**src/rtl/alu_seq_ctrl.sv**
```systemverilog
// Sequencing controller for a shared add/sub, Booth multiply and non-restoring divide datapath.
// Optional divide-by-zero trap: define ALU_SEQ_DIV0_EN.
module alu_seq_ctrl #(
  parameter int WIDTH = 8
) (
  input  logic        clk,
  input  logic        rst,
  input  logic        start,
  input  logic [1:0]  op,
  input  logic        q0,
  input  logic        qminus1,
  input  logic        a_msb,
  input  logic        div_zero,
  output logic [10:0] ctrl,
  output logic        ready,
  output logic        busy,
  output logic        done,
  output logic        err,
  output logic [3:0]  state
);

  localparam int CNT_W = $clog2(WIDTH);

  typedef enum logic [3:0] {
    S_IDLE      = 4'd0,
    S_LOAD_A    = 4'd1,
    S_LOAD_B    = 4'd2,
    S_ADDSUB    = 4'd3,
    S_MUL_TEST  = 4'd4,
    S_MUL_ADD   = 4'd5,
    S_MUL_SUB   = 4'd6,
    S_MUL_SHIFT = 4'd7,
    S_DIV_SHIFT = 4'd8,
    S_DIV_ARITH = 4'd9,
    S_DIV_SETQ  = 4'd10,
    S_DIV_CORR  = 4'd11,
    S_OUT_LO    = 4'd12,
    S_OUT_HI    = 4'd13,
    S_DONE      = 4'd14,
    S_ERR       = 4'd15
  } state_t;

  state_t            cur;
  state_t            nxt;
  logic [1:0]        op_q;
  logic [CNT_W-1:0]  cnt;
  logic              sign_r;
  logic              last;

  assign last = (cnt == CNT_W'(WIDTH - 1));

  always_ff @(posedge clk) begin
    if (rst) begin
      cur    <= S_IDLE;
      op_q   <= '0;
      cnt    <= '0;
      sign_r <= 1'b0;
    end else begin
      cur <= nxt;
      if (cur == S_IDLE && start) begin
        op_q <= op;
        cnt  <= '0;
      end
      // counter saturates on the final iteration instead of wrapping
      if (ctrl[10] && !last)
        cnt <= cnt + CNT_W'(1);
      if (cur == S_DIV_SHIFT)
        sign_r <= a_msb;
    end
  end

  always_comb begin
    nxt  = cur;
    ctrl = '0;
    unique case (cur)
      S_IDLE:      if (start) nxt = S_LOAD_A;
      S_LOAD_A: begin
        ctrl[0] = 1'b1;
        ctrl[2] = 1'b1;
        nxt     = S_LOAD_B;
      end
      S_LOAD_B: begin
        ctrl[1] = 1'b1;
        case (op_q)
          2'b10:   nxt = S_MUL_TEST;
`ifdef ALU_SEQ_DIV0_EN
          2'b11:   nxt = div_zero ? S_ERR : S_DIV_SHIFT;
`else
          2'b11:   nxt = S_DIV_SHIFT;
`endif
          default: nxt = S_ADDSUB;
        endcase
      end
      S_ADDSUB: begin
        ctrl[3] = 1'b1;
        ctrl[5] = op_q[0];
        nxt     = S_OUT_LO;
      end
      S_MUL_TEST: begin
        case ({q0, qminus1})
          2'b10:   nxt = S_MUL_SUB;
          2'b01:   nxt = S_MUL_ADD;
          default: nxt = S_MUL_SHIFT;
        endcase
      end
      S_MUL_SUB: begin
        ctrl[3] = 1'b1;
        ctrl[5] = 1'b1;
        nxt     = S_MUL_SHIFT;
      end
      S_MUL_ADD: begin
        ctrl[3] = 1'b1;
        nxt     = S_MUL_SHIFT;
      end
      S_MUL_SHIFT: begin
        ctrl[4]  = 1'b1;
        ctrl[10] = 1'b1;
        nxt      = last ? S_OUT_LO : S_MUL_TEST;
      end
      S_DIV_SHIFT: begin
        ctrl[6] = 1'b1;
        nxt     = S_DIV_ARITH;
      end
      S_DIV_ARITH: begin
        ctrl[3] = 1'b1;
        ctrl[5] = ~sign_r;
        nxt     = S_DIV_SETQ;
      end
      S_DIV_SETQ: begin
        ctrl[7]  = 1'b1;
        ctrl[10] = 1'b1;
        nxt      = last ? S_DIV_CORR : S_DIV_SHIFT;
      end
      S_DIV_CORR: begin
        ctrl[3] = a_msb;
        nxt     = S_OUT_LO;
      end
      S_OUT_LO: begin
        if (op_q[1]) begin
          ctrl[9] = 1'b1;
          nxt     = S_OUT_HI;
        end else begin
          ctrl[8] = 1'b1;
          nxt     = S_DONE;
        end
      end
      S_OUT_HI: begin
        ctrl[8] = 1'b1;
        nxt     = S_DONE;
      end
      S_DONE:      nxt = S_IDLE;
      S_ERR:       nxt = S_IDLE;
      default:     nxt = S_IDLE;
    endcase
  end

  assign ready = (cur == S_IDLE);
  assign busy  = ~ready;
  assign done  = (cur == S_DONE) || (cur == S_ERR);
  assign state = cur;

`ifdef ALU_SEQ_DIV0_EN
  assign err = (cur == S_ERR);
`else
  logic div_zero_unused;
  assign div_zero_unused = div_zero;
  assign err = 1'b0;
`endif

endmodule

```
**config.mk**
```make
export PLATFORM = ihp-sg13g2
export DESIGN_NAME = alu_seq_ctrl
export DESIGN_NICKNAME = d
export VERILOG_FILES = /design/src/rtl/alu_seq_ctrl.sv
export SDC_FILE = /design/constraint.sdc
export NUM_CORES = 1
export LEC_CHECK = 0
export ABC_AREA = 1
export BUFFER_PORTS_ARGS = -buffer_cell sg13g2_buf_2
export CAP_MARGIN = 10
export CORE_MARGIN = 25
export CORE_UTILIZATION = 28
export CTS_CLUSTER_SIZE = 7
export DETAILED_ROUTE_END_ITERATION = 8
export SKIP_LAST_GASP = 1
export SYNTH_ARGS = -nofsm -noshare
export SYNTH_HDL_FRONTEND = slang
export SYNTH_SLANG_ARGS = --single-unit
```
**constraint.sdc**
```tcl
create_clock -name clk -period 1.4 [get_ports clk]
set_clock_uncertainty 0.1 [all_clocks]
set_input_delay 0.21 -clock clk [delete_from_list [all_inputs] [get_ports clk]]
set_output_delay 0.21 -clock clk [all_outputs]
set_load 0.05 [all_outputs]
```
## Word level (Yosys, flattened, before mapping)

Cells that the tools add are included.

- Bits in registers: 10
- Output and inout bits: 19

- Add/subtract/negate cells: 1
- Equality and inequality tests: 21
- Mux-type cells: 21
- Bitwise logic cells: 2
- Reduce and logical (&&, ||, !) cells: 11

Operators with widths:

| kind | count |
|---|---|
| case mux 4 bit (13 select lines) | 1 |
| equality test 4 bit, second input constant | 8 |
| equality test 4 x 3 -> 1 bit, second input constant | 4 |
| 2-to-1 mux 1 bit | 9 |
| equality test 4 x 2 -> 1 bit, second input constant | 2 |
| 2-to-1 mux 4 bit | 2 |
| case mux 4 bit (2 select lines) | 1 |
| OR reduction 2 bit | 4 |
| equality test 2 bit, second input constant | 3 |
| 2-to-1 mux 3 bit | 2 |
| equality test 4 x 1 -> 1 bit, second input constant | 1 |
| zero test 4 bit | 1 |
| 2-to-1 mux 2 bit | 2 |
| case mux 1 bit (2 select lines) | 2 |
| case mux 2 bit (2 select lines) | 1 |
| OR reduction 4 bit | 1 |
| adder 3 x 1 -> 3 bit, second input constant | 1 |
| equality test 3 bit, second input constant | 1 |
| case mux 1 bit (3 select lines) | 1 |
| equality test 2 x 1 -> 1 bit, second input constant | 1 |
| logical AND 1 bit | 2 |
| != test 2 bit, second input constant | 1 |
| NOT 1 bit | 2 |
| nonzero test 2 bit | 1 |
| other kinds (2) | 2 |

## Longest topological paths before layout

Gate-level depths: netlist of the first run.

- Depth in word-level cells: 5
- Gate-level depth with buffers: 8
- Depth with buffers taken out: 8

## Worst setup path before layout of the first run

Ideal clock, no wire load.

- Path kind: register -> output
- Start point: reg cur[0] (netlist: state[0])
- End point: out ctrl[2]
- Data arrival time: 1.208 ns
- Path slack: -0.118 ns
- Cell stages (with the launch flop): 6
- Path through: dfrbpq_1 inv_1 nor3_1 inv_1 nor2_1 buf_1

- Longest elaborated chain between the ends: 2

Ends and longest elaborated chain:

| what | RTL line | source |
|---|---|---|
| from (decl) | 43 | `state_t cur;` |
| from (signal assigned) | 59 | `cur <= nxt;` |
| equality test 4 x 1 -> 1 bit | -- |  |
| 2-to-1 mux 1 bit | -- |  |
| to (decl) | 14 | `output logic [10:0] ctrl,` |

Every way passes these cells.

## Final worst setup path of the first run

- Start point: reg cur[2] (netlist: state[2])
- End point: out ctrl[3]

- Longest elaborated chain between the ends: 3
- Elaborated cells between the ends (all ways): 7
- Classes of those cells: eq/ne: 5; mux: 1; reduce/logical: 1

Ends and longest elaborated chain:

| what | RTL line | source |
|---|---|---|
| equality test 4 bit, or another cell as far along | 75 | `unique case (cur)` |
| OR reduction 4 bit (no line) | -- |  |
| case mux 1 bit (2 select lines) * | 75 |  |

Every way passes the cells marked *; elsewhere a longest branch is shown, timed or not.

==> metrics.md, run 1 <==
| Metric | Value |
|---|---|
| Cell Pwr Density | 802 mW/mm^2 |
| WS Path Type | reg -> out |
| Max-fanout violation count | 0 |
| Tcrit/Tclk final | 93.0% |
| Setup violations, final | 0 |
| Hpwl dp | 2.53 mm |
| Commonest non-fill, non-tap cell in the layout | buf_2 |
| Synthesis-to-layout area growth | 25.0% |
| Maxcap violations | 0 |
| Worst Max-Slew Pin Slew | 163 ps |
| Die H | 118 um |
| Routed WL | just under 3 mm |
| Post-DRT Antenna Nets | 0 |
| Tightest Hold Check Type | in -> reg |
| Tap Cells | 0 |
| CTS tree | built |
| Design area | roughly 0.0016 sq mm |
| Peak VDD IR | approximately 4 mV |
| Slew Limit Fails | 0 |
| Setup WS pre-CTS | about 280 ps |
| Syn Inst Count | ~110 |
| Rel. slew slack | 93.5% |
| Leak pwr | 171 nW |
| Synth Register Bits | 10 |
| Port Buffers | 25 |
| Clk slew on worst S/H paths | ~60 ps |
| Data required, critical path | around 1100 ps |
| CTS H-tree lvls | 1 |
| Global-route wire length before repair | 4.50 mm |
| Mapped cell area | 0.00128 sq mm |
| Filler cells | ~300 |
| # IOs | 28 |
| Count of cell types in the netlist | 18 |
| # rows | 17 |
| Unrepaired setup endpoints after global routing | no |
| Vias in the first global route | 754 |
| Initial core utilization | approximately 30% |
| Share of layout cells above drive strength 1 | around a third |
| GR Overflow Total | 0 |
| DRT iter0 DRCs | 29 |
| Num CTS Buffers | 3 |
| Die X | ~120 um |
| Sequential fraction of the synthesis area | 38.1% |
| Final hold violation count | 0 |
| Vias | 710 |
| Critical path endpoint category | output pin |
| DR WL/cell | about 20 um |
| Crit start category | flop |
| Die ar. | 0.0139 sq mm |
| # diodes | 0 |
| Yosys top cell by area | dfrbpq_1 |
| Vias/cell | 4.93 |
| Worst hold slack | between 100 and 150 ps |
| DP Area | 0.00157 sq mm |
| Post-layout net count | 155 |
| Yosys warns | 1 |
| Gr usage total | 2.90% |
| Clk buf depth | 2 |
| Gpl congestion | 0.529 |
| Setup TNS | 0 ps |
| Root Buffer | buf_2 |
| Num Clock Sinks | 10 |
| Sequential cell area | 495 sq um |
| Worst setup margin | about 98 ps |
| # hold bufs at CTS | 0 |
| Crit-path max FO | 8 |
| Core ar. | approximately 0.0043 sq mm |
| Post-layout minimum cycle time | 1300 ps |
| Drt drc | 0 |
| Syn Area/Cell | 11.9 sq um |
| Maximum clock rate | about 0.77 GHz |
| Status | completed |
| Clock Latency Late Sink | about 160 ps |
| Initial antenna violation count | 0 |
| Commonest cells after routing, fill and taps aside | 28 x buf_2, 17 x inv_1, 16 x nand2_1 |
| Top cell type's share of synthesized area | 38.1% |
| Largest net degree at the start of global routing | 9 |
| Setup Fix Bufs, Post-CTS | 0 |
| Area of the multi-input gates | around 630 sq um |
| CP arrival | 990 ps |
| Largest cells by area after synthesis | dfrbpq_1 38%, o21ai_1 9.2%, nand2_1 9.0% |
| Drt pass-1 iters | 3 |
| Post_cts resized | 0 |
[kinds of logic after synthesis]
| group | after synthesis | synth area share [%] |
|---|---|---|
| and+or+nand+nor | 46 | 30.2 |
| AOI/OAI and AO/OA | 25 | 17.7 |
| buffers and inverters | 24 | 11.7 |
| DFF | 10 | 38.1 |
| other | 2 | 1.13 |
| xor gates and xnor gates | 1 | 1.13 |
[registers in the layout, summed over array words and instances, names as in the netlist]
name,count
state,4
cnt,3
op_q,2
sign_r,1
[worst max-delay path, cell delays in order, from the launching register on]
cell	delay, ps
dfrbpq_1	270
nand2_1	110
nor3_1	170
nor2_1	80
o21ai_1	40
buf_2	160
[through the flow]
stage,power (W),cells,util [%]
6_report,0.00129,144,37.2
5_1_grt,0.00137,144,37.2
4_1_cts,0.00130,144,37.1
3_5_place_dp,0.00120,141,36.4
3_3_place_gp,0.00119,141,36.4
2_1_floorplan,0.00101,117,-
[cells in the mapped netlist (all sizes together)]
| cell | count |
|---|---|
| dfrbpq | 10 |
| tiehi | 1 |
| nand2b | 2 |
| nor2 | 17 |
| nor3 | 4 |
| a21oi | 12 |
| nand2 | 20 |
| xor2 | 1 |
| tielo | 1 |
| o21ai | 13 |
| inv | 22 |
| buf | 2 |
| nand3 | 3 |
[power by group]
group	internal [W]	switching [W]	total [W]
sequential	0.000476	0.0000528	0.000529
combinational	0.000178	0.000482	0.000660
clock	0.0000426	0.0000561	0.0000989
[metal layers]
layer	wire, um	up-vias	global-route usage (%)	share of wire, %
Metal1	-	403	-	-
Metal2	1480	303	7.08	51
Metal3	1380	4	4.78	48
Metal4	33	0	0	1.1
Metal5	0	-	0	0
[area by class of cell]
| class | count | share of cell area (%) |
|---|---|---|
| inverters | 22 | 8.47 |
| flip-flops and latches | 10 | 30.8 |
| tie cells | 11 | 4.97 |
| clock buffers | 3 | 1.69 |
| multi-input cells | 72 | 39.4 |
| repair buffers | 26 | 14.6 |
[path summary, 6_finish.rpt]
check                                      startpoint                    to  slack [ps]  cells past startpoint
worst min register to register    sign_r$_SDFFE_PP0P_   sign_r$_SDFFE_PP0P_         200                      2
worst min-delay path                              rst   cnt[1]$_SDFFE_PP0P_         100                      2
worst max register to register  state[2]$_SDFFE_PP0P_  op_q[1]$_SDFFE_PP0P_         350                      7
worst max-delay path            state[2]$_SDFFE_PP0P_               ctrl[3]         100                      5
Power figures use the tool's default switching activity.
==> inputs of run 2 (changes only) <==
CORE_MARGIN = default   (was 25)
GPL_TIMING_DRIVEN = 0   (was default)
==> run 2 against run 1 <==
Effect of this change:
- maximum frequency rose by 1.6%
- die area fell by 24%
- flip-flop and latch count did not move
- global-route usage rose by 0.80 points
- worst hold slack got worse by 8.6 ps
- final cell count rose by 1.4%
- first-iteration DRC count rose by 31%
- critical path type unchanged
- critical endpoint unchanged
==> metrics.md, run 2 (synthesized netlist as in run 1, its figures left out) <==
| Metric | Value |
|---|---|
| Gpl congestion | 0.482 (-8.9%) |
| Flop pwr share | 39.9% (-1.2 points) |
| Post-DRT Antenna Nets | 0 (unchanged) |
| Vias in the first global route | 777 (+3.1%) |
| Port Buffers | 25 (unchanged) |
| Tcrit/Tclk final | 91.5% (-1.5 points) |
| Die ar. | 0.0106 sq mm (-24%) |
| Setup TNS | 0 ps (unchanged) |
| Share of total power in combinational logic | 52.3% (+1.0 points) |
| Root Buffer | buf_2 |
| Share of layout cells above drive strength 1 | 32.9% (+0.24 points) |
| Clock power frac | 7.8% (about the same) |
| Post_cts resized | 1 (+1) |
| Commonest non-fill, non-tap cell in the layout | buf_2 |
| # hold bufs at CTS | 0 (unchanged) |
| Leak pwr | 170 nW (-0.53%) |
| Status | completed |
| Num Clock Sinks | 10 (unchanged) |
| Commonest cells after routing, fill and taps aside | 27 x buf_2, 17 x inv_1, 16 x nand2_1 |
| Final hold violation count | 0 (unchanged) |
| Setup violations, final | 0 (unchanged) |
| Global-route wire length before repair | 4.41 mm (-2.1%) |
| WS Path Type | reg -> out |
| Filler cells | 302 (-1.9%) |
| # rows | 17 (unchanged) |
| # IOs | 28 (unchanged) |
| Max FFs per register | 4 (unchanged) |
| CP arrival | 970 ps (-20 ps) |
| Num CTS Buffers | 3 (unchanged) |
| Hpwl dp | 2.27 mm (-10%) |
| Initial core utilization | 29.7% (unchanged) |
| Max-fanout violation count | 0 (unchanged) |
| Sw Share | 45.5% (-0.39 points) |
| GR Overflow Total | 0 (unchanged) |
| Post-layout minimum cycle time | 1280 ps (-21.0 ps) |
| CTS tree | built |
| DRT iter0 DRCs | 38 (+31%) |
| Post-layout net count | 157 (+1.3%) |
| DP Area | 0.00159 sq mm (+0.92%) |
| CTS H-tree lvls | 1 (unchanged) |
| Worst Max-Slew Pin Slew | 177 ps (+14.0 ps) |
| Clk buf depth | 2 (unchanged) |
| Tap Cells | 0 (unchanged) |
| Clk slew on worst S/H paths | 60 ps (about the same) |
| Die X | 103 um (-13%) |
| Cell Pwr Density | 789 mW/mm^2 (-1.7%) |
| Crit start category | flop |
| Synthesis-to-layout area growth | 27.7% |
| Tightest Hold Check Type | in -> reg |
| Maxcap violations | 0 (unchanged) |
| Vias | 721 (+1.5%) |
| Internal | 0.000705 W (+1.1%) |
| Design area | 0.00164 sq mm (+2.1%) |
| Post-layout util | 38.0% (+0.80 points) |
| # diodes | 0 (unchanged) |
| Core ar. | 0.00432 sq mm (unchanged) |
| Data required, critical path | 1090 ps (about the same) |
| Setup Fix Bufs, Post-CTS | 0 (unchanged) |
| Gr usage total | 3.70% (+0.80 points) |
| Net switching power | 0.000588 W (-0.45%) |
| Worst hold slack | 95.1 ps (-8.56 ps) |
| DR WL/cell | 18.1 um (-10%) |
| Largest net degree at the start of global routing | 9 (unchanged) |
| Initial antenna violation count | 0 (unchanged) |
| Routed WL | 2.64 mm (-8.7%) |
| Peak VDD IR | 3.96 mV (-0.29%) |
| Unrepaired setup endpoints after global routing | no |
| Drt drc | 0 (unchanged) |
| Drt pass-1 iters | 4 (+1) |
| Vias/cell | 4.94 (+0.16%) |
| Slew Limit Fails | 0 (unchanged) |
| Clock Latency Late Sink | 160 ps (about the same) |
| Critical path endpoint category | output pin |
| Maximum clock rate | 0.781 GHz (+1.6%) |
| Die H | 103 um (-13%) |
| Rel. slew slack | 93.0% (-0.56 points) |
| Crit-path max FO | 8 (unchanged) |
run 2: power by group through the flow:
| stage | Sequential, W | Clock, W | Combinational [W] |
|---|---|---|---|
| after detailed placement | 0.000520 | 0 | 0.000670 |
| after CTS | 0.000514 | 0.000105 | 0.000675 |
| after global placement | 0.000529 | 0 | 0.000657 |
| after global routing | 0.000522 | 0.000121 | 0.000735 |
| after floorplan | 0.000577 | 0 | 0.000432 |
| final | 0.000516 | 0.000101 | 0.000677 |
run 2: critical path: stages (launching register included):
cell      delay, ps
dfrbpq_1        200
buf_2           120
nand2_1         100
nor3_2          130
nor2_1           60
o21ai_1          50
buf_4           150
run 2: per-layer routing:
layer   up-vias  track usage [%]  wire [um]
Metal3        4             5.93       1250
Metal4        0           0.0464         12
Metal2      312             9.28       1370
Metal1      405                -          -
Metal5        -                0          0
run 2: area by class of cell:
cell class / instances / area (sq um) / share of cell area, %
multi-input combinational: 72 / 644 / 39.3
inverter: 22 / 136 / 8.30
timing repair buffer: 26 / 247 / 15.0
buffer: 2 / 14.5 / 0.885
tie: 11 / 79.8 / 4.87
sequential: 10 / 492 / 30.0
clock buffer: 3 / 27.2 / 1.66
run 2: stage by stage:
step / setup slack [ps] / cells / power, W
floorplan: 9.48 / 117 / 0.00101
detailed placement: 179 / 143 / 0.00119
global route: 7.93 / 146 / 0.00138
global placement: 242 / 142 / 0.00119
finish: 119 / 146 / 0.00129
CTS: 43.5 / 146 / 0.00129
run 2: final timing paths:
kind | start | end | slack, ps | cells past startpoint
max | state[2]$_SDFFE_PP0P_ | ctrl[3] | 120 | 6
min | rst | state[1]$_SDFFE_PP0P_ | 100 | 2
max reg2reg | state[3]$_SDFFE_PP0P_ | cnt[1]$_SDFFE_PP0P_ | 360 | 7
min reg2reg | sign_r$_SDFFE_PP0P_ | sign_r$_SDFFE_PP0P_ | 200 | 2
